==> config.mk <==
export PLATFORM = asap7
export DESIGN_NAME = trigger_ctrl
export DESIGN_NICKNAME = d
export VERILOG_FILES = /design/src/rtl/trigger_defs.sv /design/src/rtl/trig_edge_detect.sv /design/src/rtl/trigger_ctrl.sv
export SDC_FILE = /design/constraint.sdc
export NUM_CORES = 1
export LEC_CHECK = 0
export BUFFER_PORTS_ARGS = -buffer_cell BUFx4_ASAP7_75t_R
export CAP_MARGIN = 15
export CELL_PAD_IN_SITES_DETAIL_PLACEMENT = 1
export CELL_PAD_IN_SITES_GLOBAL_PLACEMENT = 1
export CORE_MARGIN = 1
export CORE_UTILIZATION = 33
export CORNER = WC
export CTS_CLUSTER_SIZE = 14
export DETAILED_ROUTE_END_ITERATION = 10
export PLACE_DENSITY_LB_ADDON = 0.1
export SYNTH_ARGS = -nofsm -noshare
export SYNTH_HDL_FRONTEND = slang
export SYNTH_SLANG_ARGS = --single-unit
==> constraint.sdc <==
# times in ps, capacitances in fF
create_clock -name clkIn -period 940 [get_ports clkIn]
set_input_delay 188 -clock clkIn [delete_from_list [all_inputs] [get_ports clkIn]]
set_output_delay 188 -clock clkIn [all_outputs]
set_load 5 [all_outputs]
==> src/rtl/trigger_defs.sv <==
// Shared definitions for the trigger controller and its register interface:
// FSM state encodings, acquisition mode and edge-select codes.
package trigger_defs;

   typedef enum logic [2:0] {
      ST_IDLE      = 3'd0,
      ST_PRETRIG   = 3'd1,
      ST_WAIT_TRIG = 3'd2,
      ST_POSTTRIG  = 3'd3,
      ST_DONE      = 3'd4,
      ST_HOLDOFF   = 3'd5
   } trig_state_t;

   // Acquisition modes; code 3 behaves like single
   localparam logic [1:0] MODE_NORMAL = 2'd0;
   localparam logic [1:0] MODE_AUTO   = 2'd1;
   localparam logic [1:0] MODE_SINGLE = 2'd2;

   // Edge selection; code 3 behaves like rising
   localparam logic [1:0] EDGE_RISE   = 2'd0;
   localparam logic [1:0] EDGE_FALL   = 2'd1;
   localparam logic [1:0] EDGE_EITHER = 2'd2;

   // True when the timeout counter may fire a trigger on its own
   function automatic logic is_auto_mode(input logic [1:0] m);
      return (m == MODE_AUTO);
   endfunction

endpackage

==> src/rtl/trig_edge_detect.sv <==
// Comparator edge qualifier: remembers the previous comparator level,
// suppresses edges inside the dead zone and applies the edge selection.
module trig_edge_detect
   import trigger_defs::*;
(
   input  logic       clk,
   input  logic       rstn,
   input  logic       cmp_q,
   input  logic       cmp_z,
   input  logic [1:0] edge_sel,
   output logic       hit
);

   logic q_prev;
   logic rise;
   logic fall;
   logic want_rise;
   logic want_fall;

   // Track the comparator level of the previous cycle in every state
   always_ff @(posedge clk) begin
      if (!rstn) begin
         q_prev <= 1'b0;
      end else begin
         q_prev <= cmp_q;
      end
   end

   // Qualify edges outside the dead zone and match them against the selection
   always_comb begin
      rise      = 1'b0;
      fall      = 1'b0;
      want_rise = 1'b0;
      want_fall = 1'b0;
      if (!cmp_z) begin
         rise = !q_prev & cmp_q;
         fall = q_prev & !cmp_q;
      end else begin
         rise = 1'b0;
         fall = 1'b0;
      end
      case (edge_sel)
         EDGE_RISE: begin
            want_rise = 1'b1;
            want_fall = 1'b0;
         end
         EDGE_FALL: begin
            want_rise = 1'b0;
            want_fall = 1'b1;
         end
         EDGE_EITHER: begin
            want_rise = 1'b1;
            want_fall = 1'b1;
         end
         default: begin
            want_rise = 1'b1;
            want_fall = 1'b0;
         end
      endcase
      hit = (rise & want_rise) | (fall & want_fall);
   end

endmodule

==> src/rtl/trigger_ctrl.sv <==
// Trigger controller: sequences a capture buffer through pre-trigger fill,
// trigger wait, post-trigger fill, a one-cycle done and an optional holdoff.
// All outputs are registered and change together with the state.
module trigger_ctrl
   import trigger_defs::*;
#(
   parameter int ADDR_W = 12,
   parameter int CNT_W  = 16
) (
   input  logic              clkIn,
   input  logic              rstnIn,
   input  logic              start,
   input  logic              stop,
   input  logic              force_trig,
   input  logic [1:0]        mode,
   input  logic [1:0]        edge_sel,
   input  logic [ADDR_W-1:0] pre_len,
   input  logic [ADDR_W-1:0] post_len,
   input  logic [CNT_W-1:0]  holdoff,
   input  logic [CNT_W-1:0]  auto_timeout,
   input  logic              cmp_q,
   input  logic              cmp_z,
   output logic              wr_en,
   output logic [ADDR_W-1:0] wr_addr,
   output logic [ADDR_W-1:0] trig_addr,
   output logic              triggered,
   output logic              done,
   output logic              busy
);

   localparam logic [ADDR_W-1:0] A_ZERO = {ADDR_W{1'b0}};
   localparam logic [ADDR_W-1:0] A_INC  = {{(ADDR_W-1){1'b0}}, 1'b1};
   localparam logic [ADDR_W:0]   A_ONE  = {{ADDR_W{1'b0}}, 1'b1};
   localparam logic [CNT_W-1:0]  C_ZERO = {CNT_W{1'b0}};
   localparam logic [CNT_W-1:0]  C_INC  = {{(CNT_W-1){1'b0}}, 1'b1};
   localparam logic [CNT_W:0]    C_ONE  = {{CNT_W{1'b0}}, 1'b1};

   trig_state_t       state;

   // Settings captured on every entry to PRETRIG
   logic [1:0]        mode_l;
   logic [1:0]        edge_l;
   logic [ADDR_W-1:0] pre_l;
   logic [ADDR_W-1:0] post_l;
   logic [CNT_W-1:0]  hold_l;
   logic [CNT_W-1:0]  tout_l;

   logic [ADDR_W-1:0] pre_cnt;
   logic [ADDR_W-1:0] post_cnt;
   logic [CNT_W-1:0]  hold_cnt;
   logic [CNT_W-1:0]  tout_cnt;

   logic              edge_hit;
   logic              pre_last;
   logic              post_last;
   logic              hold_last;
   logic              auto_hit;
   logic              trig_event;
   logic              pre_entry;

   trig_edge_detect u_edge (
      .clk      (clkIn),
      .rstn     (rstnIn),
      .cmp_q    (cmp_q),
      .cmp_z    (cmp_z),
      .edge_sel (edge_l),
      .hit      (edge_hit)
   );

   // Per-cycle decisions from the counters and latched settings;
   // counters hold the number of completed cycles, so compare against count+1
   always_comb begin
      pre_last   = (({1'b0, pre_cnt} + A_ONE) == {1'b0, pre_l});
      post_last  = (({1'b0, post_cnt} + A_ONE) == {1'b0, post_l});
      hold_last  = (({1'b0, hold_cnt} + C_ONE) >= {1'b0, hold_l});
      auto_hit   = is_auto_mode(mode_l) && (tout_l != C_ZERO) &&
                   (({1'b0, tout_cnt} + C_ONE) == {1'b0, tout_l});
      trig_event = 1'b0;
      pre_entry  = 1'b0;
      if (state == ST_WAIT_TRIG) begin
         trig_event = edge_hit | force_trig | auto_hit;
      end else begin
         trig_event = 1'b0;
      end
      if (stop) begin
         pre_entry = 1'b0;
      end else if (state == ST_IDLE) begin
         pre_entry = start;
      end else if (state == ST_HOLDOFF) begin
         pre_entry = hold_last;
      end else begin
         pre_entry = 1'b0;
      end
   end

   // Acquisition FSM with counters and registered status outputs
   always_ff @(posedge clkIn) begin
      if (!rstnIn) begin
         state     <= ST_IDLE;
         wr_en     <= 1'b0;
         wr_addr   <= A_ZERO;
         trig_addr <= A_ZERO;
         triggered <= 1'b0;
         done      <= 1'b0;
         busy      <= 1'b0;
         pre_cnt   <= A_ZERO;
         post_cnt  <= A_ZERO;
         hold_cnt  <= C_ZERO;
         tout_cnt  <= C_ZERO;
         mode_l    <= MODE_NORMAL;
         edge_l    <= EDGE_RISE;
         pre_l     <= A_ZERO;
         post_l    <= A_ZERO;
         hold_l    <= C_ZERO;
         tout_l    <= C_ZERO;
      end else if (stop) begin
         state     <= ST_IDLE;
         wr_en     <= 1'b0;
         triggered <= 1'b0;
         done      <= 1'b0;
         busy      <= 1'b0;
      end else if (pre_entry) begin
         // New acquisition: fresh settings, buffer restarts at address 0
         state     <= ST_PRETRIG;
         busy      <= 1'b1;
         triggered <= 1'b0;
         done      <= 1'b0;
         wr_addr   <= A_ZERO;
         wr_en     <= (pre_len != A_ZERO);
         pre_cnt   <= A_ZERO;
         mode_l    <= mode;
         edge_l    <= edge_sel;
         pre_l     <= pre_len;
         post_l    <= post_len;
         hold_l    <= holdoff;
         tout_l    <= auto_timeout;
      end else begin
         done <= 1'b0;
         case (state)
            ST_IDLE: begin
               wr_en <= 1'b0;
               busy  <= 1'b0;
            end
            ST_PRETRIG: begin
               wr_en <= 1'b1;
               if (pre_l == A_ZERO) begin
                  // Nothing was written this cycle, so the address stays
                  state    <= ST_WAIT_TRIG;
                  tout_cnt <= C_ZERO;
               end else if (pre_last) begin
                  wr_addr  <= wr_addr + A_INC;
                  state    <= ST_WAIT_TRIG;
                  tout_cnt <= C_ZERO;
               end else begin
                  wr_addr <= wr_addr + A_INC;
                  pre_cnt <= pre_cnt + A_INC;
               end
            end
            ST_WAIT_TRIG: begin
               wr_addr <= wr_addr + A_INC;
               if (trig_event) begin
                  trig_addr <= wr_addr;
                  triggered <= 1'b1;
                  post_cnt  <= A_ZERO;
                  if (post_l == A_ZERO) begin
                     state <= ST_DONE;
                     wr_en <= 1'b0;
                     done  <= 1'b1;
                  end else begin
                     state <= ST_POSTTRIG;
                     wr_en <= 1'b1;
                  end
               end else begin
                  tout_cnt <= tout_cnt + C_INC;
                  wr_en    <= 1'b1;
               end
            end
            ST_POSTTRIG: begin
               wr_addr <= wr_addr + A_INC;
               if (post_last) begin
                  state <= ST_DONE;
                  wr_en <= 1'b0;
                  done  <= 1'b1;
               end else begin
                  post_cnt <= post_cnt + A_INC;
                  wr_en    <= 1'b1;
               end
            end
            ST_DONE: begin
               wr_en    <= 1'b0;
               hold_cnt <= C_ZERO;
               case (mode_l)
                  MODE_NORMAL, MODE_AUTO: begin
                     state <= ST_HOLDOFF;
                  end
                  MODE_SINGLE: begin
                     state     <= ST_IDLE;
                     triggered <= 1'b0;
                     busy      <= 1'b0;
                  end
                  default: begin
                     state     <= ST_IDLE;
                     triggered <= 1'b0;
                     busy      <= 1'b0;
                  end
               endcase
            end
            ST_HOLDOFF: begin
               wr_en    <= 1'b0;
               hold_cnt <= hold_cnt + C_INC;
            end
            default: begin
               state     <= ST_IDLE;
               wr_en     <= 1'b0;
               triggered <= 1'b0;
               busy      <= 1'b0;
            end
         endcase
      end
   end

endmodule
* After elaboration in Yosys (flattened, before gate mapping)
Cells that the tools add are included.
** Storage, ports and cells
- Input bits :: 67
- Bits in registers :: 148
- Word-level logic and storage cells :: 146
** Operators by class
- Multiplexer cells :: 45
- Add/sub/neg operators :: 9
- Equality and inequality tests :: 26
- Reductions and logical operators :: 34
- Magnitude comparators :: 1
- Bitwise gates (word level) :: 12
** Operators with widths (number)
- $mux W12 :: 8
- $pmux W16 S2 :: 2
- $mux W16 :: 3
- $pmux W12 S2 :: 2
- $add A12 B1 Y12 const B :: 3
- $add A16 B1 Y17 const B :: 2
- $add A16 B1 Y16 const B :: 2
- $add A12 B1 Y13 const B :: 2
- $eq A13 B12 Y1 :: 2
- $logic_not A12 Y1 :: 2
- $mux W1 :: 19
- $mux W3 :: 6
- $eq A17 B16 Y1 :: 1
- $ge A17 B16 Y1 :: 1
- $reduce_and A4 Y1 :: 4
- $reduce_bool A16 Y1 :: 1
- $ne A3 B3 Y1 const B :: 5
- $pmux W3 S5 :: 1
- $ne A2 B2 Y1 const B :: 6
- $reduce_bool A12 Y1 :: 1
- $reduce_and A5 Y1 :: 2
- $reduce_or A2 Y1 :: 5
- $reduce_and A3 Y1 :: 3
- $reduce_bool A2 Y1 :: 4
- 20 further kinds :: 40

* Longest topological paths before layout
Gate-level depths: netlist (run 1).
- Word-level depth :: 11
- Gate-level depth with buffers :: 15

* By module
Synthesis (run 1) repeated with hierarchy kept, for this count alone.
** Second synthesis, totals
- Cell total of the unflattened synthesis :: 1155
- Area total of the unflattened synthesis :: 138.364 um^2
** Modules (own cells, without submodules)
- trigger_ctrl :: area an instance 137.387 um^2, times used 1, cells each 1147
- trig_edge_detect :: area an instance 0.977 um^2, times used 1, cells each 8

* Least setup slack after synthesis (run 1)
Ideal clock, no wire load.
- Path kind :: register to register
- From :: reg hold_cnt[1]
- To :: reg wr_addr[2]
- Library setup time :: 30.0 ps
- Cell stages (with the launch flop) :: 15
- Data arrival time :: 721.9 ps
- Setup slack :: 188.1 ps
- Period minus slack after synthesis :: 751.9 ps
- Cell sequence :: DFFHQNx1 -> BUFx2 -> OR5x1 -> BUFx3 -> OR2x2 -> OR3x1 -> AO21x1 -> AND3x1 -> OR5x1 -> AO221x2 -> NAND2x2 -> BUFx6f -> BUFx6f -> BUFx12f -> AND4x1
** Between the ends
- Word-level cells in the longest chain between the ends :: 7
- Elaborated cells between the ends (all ways) :: 9
** RTL lines
- from (decl) :: line trigger_ctrl.sv:50 : logic [CNT_W-1:0] hold_cnt;
- from (signal assigned) :: line trigger_ctrl.sv:210 : hold_cnt <= hold_cnt + C_INC;
- $add A16 B1 Y17 * :: line trigger_ctrl.sv:75 : hold_last = (({1'b0, hold_cnt} + C_ONE) >= {1'b0, hold_l});
- $ge A17 B16 Y1 * :: line trigger_ctrl.sv:75
- $mux W1 * :: line trigger_ctrl.sv:89 : end else if (state == ST_HOLDOFF) begin
- $mux W1 * :: line trigger_ctrl.sv:87 : end else if (state == ST_IDLE) begin
- $mux W1 * :: line trigger_ctrl.sv:85 : if (stop) begin
- $ne A3 B3 Y1 (no source line) or $reduce_bool A3 Y1 (tied branches)
- $reduce_and A3 Y1 (no source line)
- to (signal assigned) :: line trigger_ctrl.sv:151 : wr_addr <= wr_addr + A_INC;
- to (signal assigned) :: line trigger_ctrl.sv:155 : wr_addr <= wr_addr + A_INC;
- to (signal assigned) :: line trigger_ctrl.sv:160 : wr_addr <= wr_addr + A_INC;
- to (decl) :: line trigger_ctrl.sv:24 : output logic [ADDR_W-1:0] wr_addr,
Every way passes the cells marked *; elsewhere a longest branch is shown, timed or not.
A chain may end at the register's enable or synchronous reset.

* Worst setup path after layout (run 1)
- From :: reg hold_cnt[0]
- To :: reg hold_cnt[1]
** Between the ends
- Word-level cells in the longest chain between the ends :: 7
- Elaborated cells between the ends (all ways) :: 9
** RTL lines (line)
- $add A16 B1 Y17 :: trigger_ctrl.sv:75
- $ge A17 B16 Y1 :: trigger_ctrl.sv:75
- $mux W1 :: trigger_ctrl.sv:89
- $mux W1 :: trigger_ctrl.sv:87
- $mux W1 :: trigger_ctrl.sv:85
- $not A1 Y1 (no source line)
- $reduce_and A3 Y1 (no source line)
Several ways; a longest one is shown, not always the timed one.

==> results of run 1 <==
report_power, final:
group	internal, uW	switching, uW	leakage (uW)	total (uW)
logic	33.5	27.1	1.57	62.1
registers	156	6.87	0.381	163
clock network	93.0	59.1	0.113	152
area by class of cell:
type / count / area [um2]
fillers: 2469 / 281
multi-input cells: 762 / 82.7
flip-flops and latches: 148 / 43.2
repair buffers: 124 / 12.1
clock buffers: 28 / 5.38
inverters: 105 / 4.59
well taps: 154 / 4.49
clock inverters: 4 / 0.292
final timing paths:
check                           depth (start not counted)           to         from
worst min-delay path                                    2         busy         busy
worst min register to register                          2         busy         busy
worst max-delay path                                   12  hold_cnt[1]  hold_cnt[0]
worst max register to register                         12  hold_cnt[1]  hold_cnt[0]
through the flow:
step                      instance area [um2]   util  instances  hold WS, ps
after floorplan                           144      -       1194         94.1
after global placement                    147  0.339       1293         97.9
after detailed placement                  147  0.339       1293         99.0
after CTS                                 153  0.352       1325         92.3
after global routing                      153  0.352       1325         86.3
final                                     153  0.352       1325         97.7
registers in the layout, indices dropped and copies added (netlist names):
signal,cells
wr_addr,12
post_l,12
done,1
tout_l,16
triggered,1
hold_l,16
pre_cnt,12
trig_addr,12
edge_l,2
hold_cnt,16
u_edge.q_prev,1
post_cnt,12
busy,1
wr_en,1
mode_l,2
pre_l,12
tout_cnt,16
state,3
layer usage:
layer | global-route usage | part of all wire
M2 | 0.190 | 0.47
M7 | 0 | 0
M4 | 0.0257 | 0.047
M6 | 0 | 0
M3 | 0.147 | 0.46
M5 | 0.0208 | 0.023
cell usage in the layout, fill, tap and decap left out, types with 3 or more instances in the layout:
master      n
INVx3       4
OR2x2      21
BUFx2      25
BUFx4f      5
NOR2x1     40
BUFx10     18
OR4x1      27
AND3x1     54
OAI22x1     3
AND5x1     18
AOI221x1    3
AO211x2     4
NOR3x1     21
BUFx4      94
AND4x1     42
INVx1     105
AO21x1     57
DFFHQNx1  148
AOI21x1    22
OAI21x1    19
OR3x1      41
XNOR2x2    32
XOR2x2     20
OA21x2     52
AO32x1     22
AND2x2     39
BUFx5       5
OA31x2      5
NAND2x1    95
OR5x1      10
OA211x2    85
AO221x1    12
critical path: stages (launching register included):
cell,delay [ps]
DFFHQNx1,113
OR5x1,112
NOR3x1,82
BUFx2,69
AND4x1,50
OR3x1,28
AND4x1,52
AND2x2,35
AO221x1,50
AOI211x1,32
BUFx3,75
AND2x2,65
AO32x1,51
logic make-up (layout without fill, tap and decap cells):
family	Yosys count	count (layout)	share of synthesized area
xor gates and xnor gates	52	52	0.0579
AOI/OAI and AO/OA	298	298	0.241
buffers and inverters	284	261	0.126
and+or+nand+nor	411	411	0.274
adders and majority gates	1	1	0.000911
DFF	148	148	0.300
==> impl_metrics.csv, run 1 <==
group,metric,value,unit
outcome,status,"finished, final reports clean",
clock_network,cts.sinks,148,
sta,fmax,1200,MHz
clock_network,cts_buffers,17,
worst_hold_path,min_path_type,"reg2reg",
global_routing,grt_max_degree,66,
sta,clock_skew,9.83,ps
worst_setup_path,critPathRequiredTime,1064,ps
synth,synth-seq-cells,148,
routing,drc,0,
floorplanning,chipHeight,22.9,um
sta,drv_slew,0,
synth,ys.flop_type,"DFFHQNx1",
synth,synth.most_common_cell,"BUFx2",
floorplanning,coreArea,433,um2
placement,dp_hpwl,2420,um
routing,antenna_left,0,
final_layout,nNetsFinal,1225,
final_layout,area_growth,5.97,%
clock_network,cts_resized,0,
routing,wl,3350,um
floorplanning,chipWidth,22.9,um
sta,fin_crit_sh,0.890,
clock_network,hold_buffers,0,
routing,wl_per_cell,2.53,um
clock_network,path_clk_slew,25,ps
global_routing,grtUsageTotal,0.0784,
routing,dr.first_iter.drc_count,236,
routing,num_vias,10200,
final_layout,diodes,0,
sta,worst_slack,104,ps
global_routing,grt_pass1_vias,9664,
clock_network,cts_tree,"done",
synth,synth.top_cell.area_share,0.300,
sta,relSlewSlack,0.359,
placement,gp_congestion,0.542,
sta,hold_viol,0,
synth,synth_nets,1261,
floorplanning,die_area,524,um2
synth,ys_async_sr_fraction,0,
power_and_ir_drop,leakagePower,2.07,uW
sta,finalSetupTns,0,ps
synth,syn-cell-area,144,um2
worst_setup_path,worstSetupPathType,"reg2reg",
global_routing,overflow,0,
floorplanning,initial_core_util,0.332,
synth,synthTopCellsByArea,"DFFHQNx1 (30%), BUFx2 (8.0%), OA211x2 (6.9%), NAND2x1 (5.8%), OA21x2 (3.7%)",
sta,worst_pin_slew,205,ps
routing,m3WireLength,1550,um
sta,period_minus_slack,836,ps
sta,setup_violations,0,
worst_setup_path,r2r_setup_slack,104,ps
synth,syn_avg_cell_area,0.121,um2
clock_network,cts_setup_buffers,0,
floorplanning,ios,95,
worst_setup_path,end_kind,"flop",
worst_setup_path,cp-start-kind,"flop",
final_layout,layout-drive-gt1-share,0.363,
floorplanning,rows,77,
placement,place_ws,110,ps
placement,numPortBuffers,94,
power_and_ir_drop,p_total,378,uW
synth,ys_types,43,
routing,wl_m4,159,um
synth,synthCells,1194,
clock_network,clk-insertion-delay-late,136,ps
routing,m2Wirelength,1560,um
worst_setup_path,worstPathArrival,961,ps
synth,seq_area_frac_synth,0.300,
routing,vias_per_cell,7.68,
synth,yosysTopAreaCell,"DFFHQNx1",
power_and_ir_drop,vdd_drop_max,1.12,mV
sta,rsz0062_at_grt,"false",
routing,firstDrtPassIters,3,
worst_setup_path,worst-path-max-fanout,24,
power_and_ir_drop,pwr_density_cell,2470,mW/mm2
run,maxCapViolations,0,
synth,ys_warn_count,1,
clock_network,clk_path_buf_depth,2,
synth,ys_top_cells_by_count,"BUFx2 (159), DFFHQNx1 (148), INVx1 (105), NAND2x1 (95), OA211x2 (85)",
global_routing,grt_pass1_wl,5220,um
clock_network,cts.htree.levels,4,
clock_network,cts_root_buffer,"BUFx4",
No activity file was read; power rests on OpenSTA's default activity.
==> run 2: changes to the inputs <==
--- a/config.mk
+++ b/config.mk
@@ -17,4 +17,6 @@
 export PLACE_DENSITY_LB_ADDON = 0.1
 export SYNTH_ARGS = -nofsm -noshare
 export SYNTH_HDL_FRONTEND = slang
+export SYNTH_HIERARCHICAL = 1
+export SYNTH_MINIMUM_KEEP_SIZE = 0
 export SYNTH_SLANG_ARGS = --single-unit
==> impl_metrics.csv, run 2 <==
group,metric,value,unit
outcome,status,"finished, final reports clean",
sta,rsz0062_at_grt,"false",
run,maxCapViolations,0,
worst_setup_path,worst-path-max-fanout,32,
routing,num_vias,9463,
final_layout,finalNonFillerCells,1279,
power_and_ir_drop,vdd_drop_max,1.44,mV
clock_network,cts_root_buffer,"BUFx4",
power_and_ir_drop,leakagePower,1.94,uW
floorplanning,ios,95,
power_and_ir_drop,p_clk_frac,0.433,
synth,synthTopCellsByArea,"DFFHQNx1 (31%), BUFx2 (7.9%), OA211x2 (7.1%), NAND2x1 (6.8%), XNOR2x2 (5.4%)",
power_and_ir_drop,swShare,0.231,
clock_network,clk-insertion-delay-late,134,ps
synth,syn_avg_cell_area,0.120,um2
sta,worst_pin_slew,214,ps
floorplanning,die_area,505,um2
placement,gp_congestion,0.539,
worst_setup_path,r2r_start,"hold_cnt[4]",
global_routing,grt_max_degree,79,
worst_setup_path,worstPathArrival,969,ps
worst_hold_path,hp-start,"cmp_q",
clock_network,cts_buffers,17,
sta,period_minus_slack,846,ps
power_and_ir_drop,pwr_density_cell,2550,mW/mm2
clock_network,path_clk_slew,23,ps
placement,place_ws,104,ps
sta,relSlewSlack,0.330,
sta,fin_crit_sh,0.900,
clock_network,hold_buffers,0,
worst_setup_path,critPathRequiredTime,1063,ps
routing,wl,3040,um
sta,clock_skew,7.75,ps
routing,vias_per_cell,7.40,
clock_network,cts_resized,0,
power_and_ir_drop,switching_power,86.6,uW
clock_network,cts.sinks,148,
placement,numPortBuffers,94,
floorplanning,rows,75,
final_layout,diodes,0,
synth,synth.most_common_cell,"BUFx2",
worst_setup_path,worstPathCellList,"OR4x1 -> OR3x1 -> OR4x1 -> AO32x1 -> OA211x2 -> OR2x2 -> AO31x2 -> AOI21x1 -> BUFx5 -> NAND2x1 -> OA211x2",
clock_network,clk_path_buf_depth,2,
worst_setup_path,crit_family,"simple AND/OR/NAND/NOR gates",
sta,setup_violations,0,
synth,synth_nets,1222,
routing,dr.first_iter.drc_count,197,
synth,ys_top_cells_by_count,"BUFx2 (150), DFFHQNx1 (148), INVx1 (119), NAND2x1 (107), OA211x2 (84)",
placement,dp.cells,1247,
synth,synth.top_cell.area_share,0.312,
worst_setup_path,cp-start-kind,"flop",
worst_setup_path,cpPeakStageDelay,122,ps
sta,hold_viol,0,
synth,ys_warn_count,33,
synth,ys_types,40,
routing,firstDrtPassIters,4,
final_layout,layout_commonest_cell,"DFFHQNx1",
power_and_ir_drop,p_seq_frac,0.428,
synth,seq_area_frac_synth,0.312,
global_routing,grt_pass1_vias,9269,
clock_network,cts_setup_buffers,0,
power_and_ir_drop,p_total,375,uW
sta,fmax,1180,MHz
floorplanning,chipHeight,22.5,um
global_routing,grt_pass1_wl,4780,um
worst_setup_path,critPathLaunch,"hold_cnt[4]",
synth,syn-cell-area,138,um2
worst_setup_path,worstSetupPathType,"reg2reg",
power_and_ir_drop,comb_power_share,0.139,
final_layout,layout_common_cells,"DFFHQNx1 (148), INVx1 (119), NAND2x1 (107)",
synth,ys.flop_type,"DFFHQNx1",
routing,wl_per_cell,2.38,um
worst_hold_path,min_path_type,"in2reg",
synth,yosysTopAreaCell,"DFFHQNx1",
routing,drc,0,
sta,worst_slack,93.5,ps
floorplanning,chipWidth,22.5,um
clock_network,cts.htree.levels,4,
power_and_ir_drop,intPower,287,uW
final_layout,area_growth,6.37,%
routing,antenna_left,0,
floorplanning,coreArea,413,um2
global_routing,grtUsageTotal,0.0746,
synth,synth-seq-cells,148,
global_routing,overflow,0,
floorplanning,initial_core_util,0.335,
worst_setup_path,cp_num_buf_inv,1,
worst_setup_path,end_kind,"flop",
synth,ys_async_sr_fraction,0,
placement,dp_hpwl,2210,um
sta,finalSetupTns,0,ps
sta,drv_slew,0,
final_layout,layout-drive-gt1-share,0.346,
clock_network,cts_tree,"done",
worst_setup_path,critPathSlowestCell,"DFFHQNx1",
final_layout,nNetsFinal,1183,
synth,synthCells,1155,
## run 2: cell types whose count changed in the layout (fill, tap and decap cells not counted), moves of 8 or more
cell	change
INVx1	+14
XNOR2x2	+15
AND4x1	-15
OAI21x1	+8
NOR3x1	-17
AO21x1	-9
OA21x2	-21
AO32x1	+20
AND3x1	+11
BUFx2	-12
NAND2x1	+12
AO221x1	-11
## run 2: area by class of cell
cell class / count / area [um2]
sequential: 148 / 43.2
tap: 150 / 4.37
fill: 2369 / 266
clock inverter: 2 / 0.146
timing repair buffer: 109 / 10.9
multi-input combinational: 721 / 77.4
clock buffer: 30 / 6.02
inverter: 119 / 5.21
## run 2: metal layers
layer	GRT usage	vias to the layer above	routed length [um]	share of wire
M7	0	-	0	0
M6	0	0	0	0
M5	0.0269	0	105	0.035
M4	0.0247	96	142	0.047
M3	0.146	278	1480	0.49
M2	0.168	5246	1310	0.43
M1	-	3843	-	-
## run 2: logic make-up after synthesis
kind of cell,synth area share
xor gates and xnor gates,0.0744
AOI/OAI and AO/OA,0.229
DFF,0.312
adders and majority gates,0.00190
buffers and inverters,0.129
and+or+nand+nor,0.254
## run 2: through the flow
stage                     instance area, um2   util  hold WS (ps)
final                                    147  0.356           100
after global routing                     147  0.356          83.3
after CTS                                147  0.356          90.0
after detailed placement                 141  0.341           111
after global placement                   141  0.341           112
after floorplan                          138      -           106
## run 2: path summary, 6_finish.rpt
path | endpoint | slack (ps) | cells after the start
worst max-delay path | tout_l[11] | 94 | 11
worst min-delay path | u_edge/q_prev | 100 | 2
worst max register to register | tout_l[11] | 94 | 11
worst min register to register | wr_addr[8] | 108 | 2
## run 2: power groups by stage
stage / Combinational (uW) / Clock (uW) / Sequential [uW]
final: 52.1 / 162 / 161
after CTS: 52.8 / 167 / 161
after detailed placement: 52.6 / 0 / 166
after floorplan: 47.2 / 0 / 164
after global placement: 52.4 / 0 / 166
after global routing: 55.1 / 172 / 161
==> run 3: changes to the inputs <==
--- a/config.mk
+++ b/config.mk
@@ -14,7 +14,7 @@
 export CORNER = WC
 export CTS_CLUSTER_SIZE = 14
 export DETAILED_ROUTE_END_ITERATION = 10
-export PLACE_DENSITY_LB_ADDON = 0.1
+export PLACE_DENSITY_LB_ADDON = 0.3
 export SYNTH_ARGS = -nofsm -noshare
 export SYNTH_HDL_FRONTEND = slang
 export SYNTH_HIERARCHICAL = 1
==> impl_metrics.csv, run 3 (synthesis gave the netlist of run 2 again) <==
group,metric,value,unit
worst_hold_path,hold_end,"u_edge/q_prev",
worst_setup_path,worst-path-max-fanout,71,
clock_network,cts.htree.levels,4,
final_layout,layout_commonest_cell,"DFFHQNx1",
final_layout,area_growth,6.50,%
routing,firstDrtPassIters,4,
global_routing,grt_pass1_vias,9186,
clock_network,cts_root_buffer,"BUFx4",
sta,hold_viol,0,
worst_setup_path,critPathLaunch,"hold_cnt[4]",
routing,m3WireLength,1450,um
placement,numPortBuffers,94,
clock_network,cts_buffers,17,
final_layout,fill_cells,2358,
sta,rsz0062_at_grt,"false",
global_routing,grtUsageTotal,0.0715,
routing,highest-signal-layer,"M5",
sta,fin_hold_ws,106,ps
sta,fin_crit_sh,0.869,
routing,antenna_left,0,
sta,setup_violations,0,
worst_setup_path,r2r_setup_slack,123,ps
sta,worst_pin_slew,210,ps
worst_setup_path,worstSetupPathType,"reg2reg",
floorplanning,chipWidth,22.5,um
worst_setup_path,critPathRequiredTime,1047,ps
sta,finalSetupTns,0,ps
sta,fmax,1220,MHz
final_layout,layout_common_cells,"DFFHQNx1 (148), INVx1 (119), NAND2x1 (107)",
final_layout,nNetsFinal,1180,
worst_setup_path,end_kind,"flop",
worst_setup_path,worstPathArrival,924,ps
routing,dr.first_iter.drc_count,208,
final_layout,layout-drive-gt1-share,0.343,
outcome,status,"finished, final reports clean",
floorplanning,die_area,505,um2
routing,num_vias,9612,
worst_hold_path,hp-start,"cmp_q",
routing,wl,2940,um
worst_hold_path,hold_path_depth,2,
power_and_ir_drop,pwr_density_cell,2620,mW/mm2
sta,relSlewSlack,0.345,
clock_network,cts_setup_buffers,0,
routing,m2Wirelength,1270,um
sta,drv_slew,0,
floorplanning,ios,95,
worst_setup_path,reg2reg_to,"pre_cnt[4]",
worst_setup_path,critPathSlowestCell,"DFFHQNx1",
worst_setup_path,reg2reg_depth,11,
floorplanning,initial_core_util,0.335,
worst_setup_path,r2r_start,"hold_cnt[4]",
clock_network,cts_tree,"done",
routing,wl_m4,127,um
global_routing,grt_pass1_wl,4630,um
floorplanning,chipHeight,22.5,um
routing,vias_per_cell,7.54,
run,maxCapViolations,0,
sta,period_minus_slack,817,ps
placement,dp_hpwl,2110,um
worst_hold_path,min_path_type,"in2reg",
power_and_ir_drop,vdd_drop_max,1.16,mV
sta,clock_skew,8.24,ps
clock_network,hold_buffers,0,
power_and_ir_drop,leakagePower,1.95,uW
worst_setup_path,worstPathCellList,"OR4x1 -> OR3x1 -> OR4x1 -> AO32x1 -> OA211x2 -> OR2x2 -> AO31x2 -> AOI21x1 -> BUFx6f -> AO32x1 -> AO21x1",
floorplanning,coreArea,413,um2
global_routing,overflow,0,
clock_network,cts.sinks,148,
clock_network,clk_path_buf_depth,2,
worst_setup_path,cp-start-kind,"flop",
routing,wl_per_cell,2.31,um
clock_network,path_clk_slew,24,ps
placement,gp_congestion,0.548,
worst_setup_path,cpPeakStageDelay,120,ps
clock_network,cts_resized,0,
routing,drc,0,
clock_network,clk-insertion-delay-late,129,ps
floorplanning,rows,75,
final_layout,diodes,0,
global_routing,grt_max_degree,89,
run 3: metrics by stage:
step	utilization	setup slack [ps]	total power, uW	std cells	area (um2)
2_1_floorplan	-	169	212	1155	138
3_3_place_gp	0.341	138	218	1244	141
3_5_place_dp	0.341	131	218	1244	141
4_1_cts	0.357	126	390	1274	147
5_1_grt	0.357	93.2	398	1274	147
6_report	0.357	123	386	1274	147
run 3: layout make-up:
cell class	instances	area, um2	area share
clock buffer	29	6.50	0.0441
clock inverter	1	0.0729	0.000495
inverter	119	5.21	0.0353
multi-input combinational	721	77.4	0.525
sequential	148	43.2	0.293
tap	150	4.37	0.0297
timing repair buffer	106	10.6	0.0722
run 3: power breakdown:
group / total (uW) / internal [uW] / switching [uW] / leakage, uW
Combinational: 51.9 / 28.6 / 21.9 / 1.42
Clock: 173 / 115 / 58.5 / 0.137
Sequential: 161 / 154 / 6.39 / 0.386
Total: 386 / 297 / 86.8 / 1.95
run 3: worst max path at each step:
stage / to / slack, ps / cells past startpoint
floorplan: post_cnt[9] / 169 / 13
global placement: pre_cnt[4] / 138 / 12
detailed placement: pre_cnt[7] / 131 / 11
CTS: hold_cnt[5] / 126 / 10
global route: pre_cnt[4] / 93 / 12
finish: pre_cnt[4] / 123 / 11
run 3: metal layers:
metal  up-vias  track usage
M1        3835            -
M2        5403        0.164
M3         275        0.143
M4          99       0.0200
M5           0       0.0211
M6           0            0
M7           -            0
run 3: worst max-delay path, delay by kind of cell, from the launching register on:
kind / cells / cell delay, ps
and+or+nand+nor: 4 / 279
buffers and inverters: 1 / 88
DFF: 1 / 120
AOI/OAI and AO/OA: 6 / 281
